==> config.mk <==
export PLATFORM = asap7
export DESIGN_NAME = fifo_burst_reader
export DESIGN_NICKNAME = d
export VERILOG_FILES = /design/src/rtl/sdram_fifo_pkg.sv /design/src/rtl/fifo_burst_reader.sv
export SDC_FILE = /design/constraint.sdc
export NUM_CORES = 1
export LEC_CHECK = 0
export BUFFER_PORTS_ARGS = -buffer_cell BUFx4_ASAP7_75t_R
export CAP_MARGIN = 20
export CORE_MARGIN = 0.5
export CORE_UTILIZATION = 37
export CORNER = TC
export DETAILED_ROUTE_END_ITERATION = 6
export PLACE_DENSITY_LB_ADDON = 0.05
export SLEW_MARGIN = 10
export SYNTH_ARGS = -nofsm -noshare
export SYNTH_HDL_FRONTEND = slang
export SYNTH_SLANG_ARGS = --single-unit
==> constraint.sdc <==
# times in ps, capacitances in fF
create_clock -name clk -period 343 [get_ports clk]
set_clock_uncertainty 10 [all_clocks]
set_input_delay 85.75 -clock clk [delete_from_list [all_inputs] [get_ports clk]]
set_output_delay 85.75 -clock clk [all_outputs]
set_load 2 [all_outputs]
==> src/rtl/sdram_fifo_pkg.sv <==
// -----------------------------------------------------------------------------
// sdram_fifo_pkg
// Shared definitions for the host-to-SDRAM word FIFO path.
//   WORD_W         : FIFO / SDRAM write data width
//   BURST_LEN_DEF  : default number of words popped per burst
//   reader_state_e : state encoding of fifo_burst_reader
// Configuration macro: READER_TIMEOUT_EN adds the ST_ERROR state used by the
// reader's empty-FIFO timeout.
// -----------------------------------------------------------------------------
package sdram_fifo_pkg;

    localparam int WORD_W        = 32;
    localparam int BURST_LEN_DEF = 4;

    typedef enum logic [2:0] {
        ST_IDLE    = 3'd0,
        ST_FETCH   = 3'd1,
        ST_CAPTURE = 3'd2,
        ST_SEND    = 3'd3,
        ST_DONE    = 3'd4
`ifdef READER_TIMEOUT_EN
        ,
        ST_ERROR   = 3'd5
`endif
    } reader_state_e;

endpackage : sdram_fifo_pkg

==> src/rtl/fifo_burst_reader.sv <==
// -----------------------------------------------------------------------------
// fifo_burst_reader
// Consumer side of the host-to-SDRAM word FIFO. On burst_start it pops
// BURST_LEN words, one at a time, and offers each to the SDRAM write datapath
// with an incrementing word address over a valid/ready handshake. The FIFO
// read port is registered: fifo_rdata is valid the cycle after the pop.
//
// Ports:
//   clk, rst          : clock (rising edge), asynchronous active-high reset
//   burst_start       : single-cycle request, honoured only when idle
//   start_addr        : first word address, sampled with burst_start
//   busy              : high while a burst is in progress
//   burst_done        : one-cycle pulse when a burst completes
//   fifo_empty        : FIFO empty flag
//   fifo_rdata        : FIFO read data (cycle after fifo_read_enable)
//   fifo_read_enable  : FIFO pop strobe (combinational, never when empty)
//   wr_valid/wr_ready : handshake towards the SDRAM write datapath
//   wr_addr, wr_data  : word address and data, stable while wr_valid && !wr_ready
//   wr_last           : final word of the burst, qualified by wr_valid
//   burst_error       : one-cycle timeout pulse
//
// Configuration macro: READER_TIMEOUT_EN
//   defined   : FETCH gives up after TIMEOUT_CYCLES consecutive empty cycles,
//               pulses burst_error and returns to idle without burst_done.
//   undefined : FETCH waits indefinitely, burst_error is tied low.
// -----------------------------------------------------------------------------
module fifo_burst_reader
    import sdram_fifo_pkg::*;
#(
    parameter int BURST_LEN = BURST_LEN_DEF,
    parameter int ADDR_W    = 22
`ifdef READER_TIMEOUT_EN
    ,
    parameter int TIMEOUT_CYCLES = 255
`endif
) (
    input  logic              clk,
    input  logic              rst,
    input  logic              burst_start,
    input  logic [ADDR_W-1:0] start_addr,
    output logic              busy,
    output logic              burst_done,
    input  logic              fifo_empty,
    input  logic [WORD_W-1:0] fifo_rdata,
    output logic              fifo_read_enable,
    output logic              wr_valid,
    input  logic              wr_ready,
    output logic [ADDR_W-1:0] wr_addr,
    output logic [WORD_W-1:0] wr_data,
    output logic              wr_last,
    output logic              burst_error
);

    localparam int                 CNT_W    = (BURST_LEN > 1) ? $clog2(BURST_LEN) : 1;
    localparam logic [CNT_W-1:0]   LAST_CNT = CNT_W'(BURST_LEN - 1);

    reader_state_e     state_q, state_d;
    logic [ADDR_W-1:0] addr_q, addr_d;
    logic [WORD_W-1:0] data_q, data_d;
    logic [CNT_W-1:0]  word_cnt_q, word_cnt_d;

    // Output flops, loaded from the next-state decode so every output except
    // the pop strobe comes straight from a register.
    logic busy_q, busy_d;
    logic burst_done_q, burst_done_d;
    logic wr_valid_q, wr_valid_d;
    logic wr_last_q, wr_last_d;

`ifdef READER_TIMEOUT_EN
    localparam int              TO_W     = $clog2(TIMEOUT_CYCLES + 1);
    localparam logic [TO_W-1:0] TO_LIMIT = TO_W'(TIMEOUT_CYCLES - 1);

    logic [TO_W-1:0] to_cnt_q, to_cnt_d;
    logic            burst_error_q, burst_error_d;
`endif

    // Next-state, datapath and pop-strobe decode.
    always_comb begin
        state_d          = state_q;
        addr_d           = addr_q;
        data_d           = data_q;
        word_cnt_d       = word_cnt_q;
        fifo_read_enable = 1'b0;
`ifdef READER_TIMEOUT_EN
        to_cnt_d         = to_cnt_q;
`endif

        case (state_q)
            ST_IDLE: begin
`ifdef READER_TIMEOUT_EN
                to_cnt_d = '0;
`endif
                if (burst_start) begin
                    addr_d     = start_addr;
                    word_cnt_d = '0;
                    state_d    = ST_FETCH;
                end else begin
                    state_d    = ST_IDLE;
                end
            end

            ST_FETCH: begin
                if (!fifo_empty) begin
                    fifo_read_enable = 1'b1;
                    state_d          = ST_CAPTURE;
`ifdef READER_TIMEOUT_EN
                    to_cnt_d         = '0;
`endif
                end else begin
`ifdef READER_TIMEOUT_EN
                    // The cycle that would bring the count to TIMEOUT_CYCLES
                    // is the last tolerated one.
                    if (to_cnt_q == TO_LIMIT) begin
                        state_d  = ST_ERROR;
                        to_cnt_d = '0;
                    end else begin
                        state_d  = ST_FETCH;
                        to_cnt_d = to_cnt_q + TO_W'(1);
                    end
`else
                    state_d = ST_FETCH;
`endif
                end
            end

            // Registered FIFO read port: the popped word is on fifo_rdata now.
            ST_CAPTURE: begin
                data_d  = fifo_rdata;
                state_d = ST_SEND;
            end

            ST_SEND: begin
                if (wr_ready) begin
                    if (word_cnt_q == LAST_CNT) begin
                        state_d = ST_DONE;
                    end else begin
                        addr_d     = addr_q + ADDR_W'(1);
                        word_cnt_d = word_cnt_q + CNT_W'(1);
                        state_d    = ST_FETCH;
                    end
                end else begin
                    state_d = ST_SEND;
                end
            end

            // burst_start arriving here is dropped on purpose.
            ST_DONE: begin
                state_d = ST_IDLE;
            end

`ifdef READER_TIMEOUT_EN
            ST_ERROR: begin
                state_d = ST_IDLE;
            end
`endif

            default: begin
                state_d = ST_IDLE;
            end
        endcase

        busy_d       = (state_d != ST_IDLE);
        burst_done_d = (state_d == ST_DONE);
        wr_valid_d   = (state_d == ST_SEND);
        wr_last_d    = (state_d == ST_SEND) && (word_cnt_d == LAST_CNT);
`ifdef READER_TIMEOUT_EN
        burst_error_d = (state_d == ST_ERROR);
`endif
    end

    // State, datapath and output registers.
    always_ff @(posedge clk or posedge rst) begin
        if (rst) begin
            state_q      <= ST_IDLE;
            addr_q       <= '0;
            data_q       <= '0;
            word_cnt_q   <= '0;
            busy_q       <= 1'b0;
            burst_done_q <= 1'b0;
            wr_valid_q   <= 1'b0;
            wr_last_q    <= 1'b0;
`ifdef READER_TIMEOUT_EN
            to_cnt_q      <= '0;
            burst_error_q <= 1'b0;
`endif
        end else begin
            state_q      <= state_d;
            addr_q       <= addr_d;
            data_q       <= data_d;
            word_cnt_q   <= word_cnt_d;
            busy_q       <= busy_d;
            burst_done_q <= burst_done_d;
            wr_valid_q   <= wr_valid_d;
            wr_last_q    <= wr_last_d;
`ifdef READER_TIMEOUT_EN
            to_cnt_q      <= to_cnt_d;
            burst_error_q <= burst_error_d;
`endif
        end
    end

    assign busy       = busy_q;
    assign burst_done = burst_done_q;
    assign wr_valid   = wr_valid_q;
    assign wr_last    = wr_last_q;
    // addr_q / data_q only change on acceptance / capture, so they are
    // stable for the whole time a word is being offered.
    assign wr_addr    = addr_q;
    assign wr_data    = data_q;

`ifdef READER_TIMEOUT_EN
    assign burst_error = burst_error_q;
`else
    assign burst_error = 1'b0;
`endif

endmodule : fifo_burst_reader

# After elaboration in Yosys (flattened, before gate mapping)
# Index checks and enable logic that the tools add are counted.
# W data, S select, Z words.
dict set report classes {
  addsub 2
  mul 0
  div 0
  order_cmp 0
  n_eq_ne 10
  n_shift 0
  mux 15
  n_bitwise 0
  reduce_logical 5
}
# operator count
set ops {}
lappend ops {{$mux W22} 3}
lappend ops {{$pmux W22 S2} 1}
lappend ops {{$add A22 B1 Y22 const B} 1}
lappend ops {{$pmux W3 S4} 1}
lappend ops {{$eq A3 B2 Y1 const B} 3}
lappend ops {{$mux W2} 4}
lappend ops {{$mux W3} 2}
lappend ops {{$ne A2 B2 Y1 const B} 3}
lappend ops {{$eq A2 B2 Y1 const B} 2}
lappend ops {{$pmux W2 S2} 1}
lappend ops {{$reduce_and A4 Y1} 1}
lappend ops {{$eq A3 B1 Y1 const B} 1}
lappend ops {{$eq A3 B3 Y1 const B} 1}
lappend ops {{$logic_not A3 Y1} 1}
lappend ops {{$mux W1} 3}
lappend ops {{$reduce_bool A3 Y1} 1}
lappend ops {{$add A2 B1 Y2 const B} 1}
lappend ops {{$reduce_bool A2 Y1} 1}
lappend ops {{$logic_and A1 B1 Y1} 1}
dict set report totals {
  ff_bits 63
  latchBits 0
  ram_bits 0
  romBits 0
  wordCells 40
  memories 0
}

# Longest topological paths before layout
dict set report depth {
  word_depth 6
  ltp_mapped 7
  ltp_nobuf 5
}

# Least setup slack after synthesis
# Ideal clock, no wire load.
dict set report synth_timing {
  path_type {register to register}
  startpoint {register addr_q[3] (netlist: wr_addr[3])}
  endpoint {register addr_q[21] (netlist: wr_addr[21])}
  setup_time_ps 28.5
  arrival_ps 284.1
  slack_ps 20.4
  path_stages_with_launch 8
  n_path_buf 2
  synth_period_minus_slack_ps 322.6
  path_cell_list {DFFASRHQNx1 OR4x1 BUFx6f OR4x1 BUFx6f OR4x1 AO21x1 AOI22x1}
}
dict set report synth_via {
  elab_chain_cells 4
}
# element line_no
set synth_rtl {}
lappend synth_rtl {{from (decl)} fifo_burst_reader.sv:58} ;# logic [ADDR_W-1:0] addr_q, addr_d;
lappend synth_rtl {{from (signal assigned)} fifo_burst_reader.sv:188} ;# addr_q <= addr_d;
lappend synth_rtl {{$add A22 B1 Y22} fifo_burst_reader.sv:137} ;# addr_d = addr_q + ADDR_W'(1);
lappend synth_rtl {{$mux W22} fifo_burst_reader.sv:134} ;# if (word_cnt_q == LAST_CNT) begin
lappend synth_rtl {{$mux W22} fifo_burst_reader.sv:133} ;# if (wr_ready) begin
lappend synth_rtl {{$pmux W22 S2} fifo_burst_reader.sv:88} ;# case (state_q)
# No other way between the ends. The select of a mux whose other input is x is not followed.
# A chain may end at the register's enable or synchronous reset.

# Final worst setup path
dict set report layout_timing {
  startpoint {register addr_q[6] (netlist: wr_addr[6])}
  endpoint {register addr_q[21] (netlist: wr_addr[21])}
}
# The elaborated chain is that of the path after synthesis.

==> metrics.txt <==
# TYPE chip_impl_metric gauge
chip_impl_info{name="crit_path_cell_trace",value="OR3x2 > OR4x1 > OR4x1 > AO21x1 > AOI22x1"} 1
chip_impl_info{name="root_buffer",value="BUFx4_ASAP7_75t_R"} 1
chip_impl_info{name="critPathMostFrequentCell",value="OR4x1_ASAP7_75t_R"} 1
chip_impl_metric{name="finish.net_count",unit=""} 593
chip_impl_metric{name="yosys.area_share.xor_xnor",unit="%"} 0
chip_impl_metric{name="initial_utilization",unit="%"} 37.4
chip_impl_info{name="holdCritPathClass",value="input pin to flip-flop"} 1
chip_impl_metric{name="drt-vias-per-instance",unit=""} 6.18
chip_impl_metric{name="insertion_delay",unit="ps"} 61
chip_impl_metric{name="cts.repair_timing.setup_buffer_count",unit=""} 0
chip_impl_info{name="path_class",value="flip-flop to flip-flop"} 1
chip_impl_metric{name="synth.lib_cells_used.distinct",unit=""} 29
chip_impl_info{name="outcome",value="complete, no violations"} 1
chip_impl_metric{name="cts-buffers-inserted",unit=""} 9
chip_impl_metric{name="hpwlAfterDp",unit="microns"} 751
chip_impl_metric{name="wirelength",unit="mm"} 1.01
chip_impl_metric{name="clock_tree.htree_level_count",unit=""} 3
chip_impl_metric{name="utilization",unit="%"} 52.6
chip_impl_metric{name="final.fill_count",unit=""} 709
chip_impl_metric{name="synth_compound_gate_area_share",unit="%"} 23.6
chip_impl_info{name="cell_types_with_the_largest_area_share_after_synthesis",value="DFFASRHQNx1_ASAP7_75t_R, OA21x2_ASAP7_75t_R, NAND2x1_ASAP7_75t_R"} 1
chip_impl_metric{name="critical-path-max-stage-delay",unit="ps"} 73
chip_impl_metric{name="die-area",unit="sq um"} 154
chip_impl_metric{name="dieWidth",unit="microns"} 12.4
chip_impl_metric{name="timing_hold_violations_final",unit=""} 0
chip_impl_metric{name="timing.critical_path.arrival",unit="ps"} 351
chip_impl_metric{name="num_vias",unit=""} 3852
chip_impl_metric{name="antennaDiodeCount",unit=""} 0
chip_impl_metric{name="grt_start_max_net_pins",unit=""} 51
chip_impl_metric{name="grt-ovfl-total",unit=""} 0
chip_impl_metric{name="portBuffers",unit=""} 117
chip_impl_info{name="post_synth_most_frequent_cells",value="INVx1_ASAP7_75t_R, DFFASRHQNx1_ASAP7_75t_R, OA21x2_ASAP7_75t_R"} 1
chip_impl_metric{name="design.portCount",unit=""} 119
chip_impl_metric{name="cts_repair_resize_count",unit=""} 0
chip_impl_metric{name="vdd_ir_drop_max",unit="V"} 0.00504
chip_impl_metric{name="worstMarginPinSlew",unit="ps"} 119
chip_impl_info{name="yosys_most_used_dff",value="DFFASRHQNx1_ASAP7_75t_R"} 1
chip_impl_metric{name="power_density",unit="nW/um^2"} 21300
chip_impl_metric{name="ctsHoldBuffers",unit=""} 0
chip_impl_metric{name="postSynth.asyncResetShare",unit="%"} 100
chip_impl_metric{name="synth_cells",unit=""} 345
chip_impl_info{name="cts_tree",value="built"} 1
chip_impl_metric{name="routed_wire_length_per_instance",unit="microns"} 1.62
chip_impl_metric{name="drt_iter0_markers",unit=""} 49
chip_impl_metric{name="finalCriticalPeriod",unit="ps"} 319
chip_impl_metric{name="required_time_reported_for_the_critical_path_endpoint",unit="ps"} 375
chip_impl_metric{name="critical_path.max_fanout",unit=""} 11
chip_impl_metric{name="final-max-slew-violation-count",unit=""} 0
chip_impl_metric{name="drt.antenna.violating_nets",unit=""} 0
chip_impl_metric{name="placeableCoreArea",unit="sq um"} 129
chip_impl_metric{name="numClockSinks",unit=""} 62
chip_impl_metric{name="area_growth_syn_to_layout",unit="%"} 40.7
chip_impl_metric{name="globalRouteTotalUtil",unit="%"} 8.38
chip_impl_metric{name="yosys.area_share.adder",unit="%"} 0
chip_impl_metric{name="drcViolationCount",unit=""} 0
chip_impl_metric{name="setup_violations",unit=""} 0
chip_impl_metric{name="postSynthAreaPerCell",unit="sq um"} 0.139
chip_impl_metric{name="cts_buffer_depth",unit=""} 2
chip_impl_metric{name="p_leak",unit="nW"} 49.9
chip_impl_metric{name="layout_worst_path_cycle_share",unit="%"} 93.0
chip_impl_metric{name="synth.yosys.seq_area_share",unit="%"} 48.9
chip_impl_metric{name="drive_gt1_share",unit="%"} 40.4
chip_impl_metric{name="yosysWarnings",unit=""} 1
chip_impl_metric{name="routability_driven_placement_congestion_ratio",unit=""} 0.538
chip_impl_metric{name="timing.fmax",unit="GHz"} 3.13
chip_impl_metric{name="area_share_of_the_largest_cell_type_after_synthesis",unit="%"} 48.9
chip_impl_info{name="dominant_combinational_cell_family_by_area_after_synthesis",value="compound AO/OA/AOI/OAI gates"} 1
chip_impl_info{name="leading_cell_type_by_number_of_instances_after_synthesis",value="INVx1_ASAP7_75t_R"} 1
chip_impl_metric{name="fin_setup_tns",unit="ps"} 0
chip_impl_info{name="setup_repair_after_global_routing_missed_its_margin",value="no"} 1
chip_impl_info{name="critical_path.slowest_cell",value="DFFASRHQNx1_ASAP7_75t_R"} 1
chip_impl_metric{name="syn_area",unit="sq um"} 48.0
chip_impl_info{name="worst_setup_path_end_kind",value="flip-flop"} 1
chip_impl_metric{name="flip_flop_and_latch_count_after_synthesis",unit=""} 62
chip_impl_metric{name="synthSimpleGateAreaFrac",unit="%"} 17.4
chip_impl_info{name="netlist.top_cell.by_area",value="DFFASRHQNx1_ASAP7_75t_R"} 1
chip_impl_metric{name="grt_pass1_vias",unit=""} 3617
chip_impl_metric{name="global_route_wire_length_before_repair",unit="mm"} 1.64
chip_impl_info{name="worst_setup_start_kind",value="flip-flop"} 1
chip_impl_metric{name="drt_first_pass_iters",unit=""} 2
chip_impl_metric{name="path_clk_slew",unit="ps"} 20
chip_impl_metric{name="die_height",unit="microns"} 12.4
chip_impl_metric{name="row_count",unit=""} 42
chip_impl_metric{name="slew_headroom",unit="%"} 62.8
chip_impl_metric{name="max_cap_viol_count",unit=""} 0
==> cells in the final DEF (no fill, tap or decap), drive strengths merged <==
cell	synthesis	layout
AO22	1	1
AND2	4	4
AND4	3	3
AOI22	8	8
OA211	2	2
OR4	8	8
AO21	19	19
OAI22	8	8
AOI211	1	1
OR3	16	16
BUF	22	155
TIEHI	1	62
AND3	10	10
OA22	4	4
NAND2	39	39
AOI21	4	4
DFFASRHQN	62	62
OR5	7	7
OR2	2	2
INV	66	66
NOR2	2	2
OAI21	8	8
OA21	47	47
TIELO	1	1
==> metrics by stage <==
step	instances	area, sq um	hold WS (ps)	power (W)	setup WS [ps]
after floorplan	406	50.7	45.0	0.000992	20.4
final	623	67.6	41.6	0.00144	24.0
after CTS	621	67.4	39.6	0.00144	10.3
after detailed placement	605	65.2	47.9	0.00124	18.0
after global placement	605	65.2	47.3	0.00124	19.6
after global routing	623	67.6	37.1	0.00149	14.5
==> power breakdown <==
part	switching, W	internal, W	total, W
registers	0.0000825	0.000373	0.000456
logic	0.000365	0.000419	0.000784
clock network	0.0000764	0.000120	0.000197
==> per-layer routing <==
metal | vias to the layer above | wire [microns] | global-route usage [%]
M1 | 1458 | - | -
M2 | 2076 | 393 | 19.4
M3 | 243 | 476 | 16.0
M4 | 75 | 90 | 2.37
M5 | 0 | 50 | 3.63
M6 | 0 | 0 | 0
M7 | - | 0 | 0
==> cell type report <==
cell class | count | area (sq um) | share of cell area [%]
sequential | 62 | 23.5 | 34.8
tap | 84 | 2.45 | 3.62
clock buffer | 16 | 2.19 | 3.24
tie | 63 | 2.76 | 4.08
inverter | 66 | 2.92 | 4.31
timing repair buffer | 139 | 14.1 | 20.9
multi-input combinational | 193 | 19.7 | 29.1
==> critical path, delay by kind of cell (launching register included) <==
kind | cells | cell delay [ps]
AO/OA/AOI/OAI | 2 | 40
flip-flops | 1 | 73
AND/OR/NAND/NOR | 3 | 173
==> final timing paths <==
path	from	end	slack, ps	cells after the start
hold reg to reg	wr_addr[21]$_DFFE_PP0P_	wr_addr[21]$_DFFE_PP0P_	48	1
setup / recovery	wr_addr[6]$_DFFE_PP0P_	wr_addr[21]$_DFFE_PP0P_	24	5
hold / removal	start_addr[6]	wr_addr[6]$_DFFE_PP0P_	42	3
setup reg to reg	wr_addr[6]$_DFFE_PP0P_	wr_addr[21]$_DFFE_PP0P_	24	5
min in group asynchronous	rst	wr_addr[7]$_DFFE_PP0P_	47	2
max in group asynchronous	rst	wr_data[4]$_DFFE_PP0P_	198	3
==> state kept, by name (all words and copies together), names as in the netlist <==
name        flops
wr_addr        22
wr_data        32
burst_done      1
busy            1
word_cnt_q      2
wr_valid        1
state_q         2
wr_last         1
==> kinds of logic after synthesis <==
family	after synthesis
and+or+nand+nor	91
buffers and inverters	88
DFF	62
AOI/OAI and AO/OA	102
other	2
Note: power is estimated with default switching activity, not from simulation.
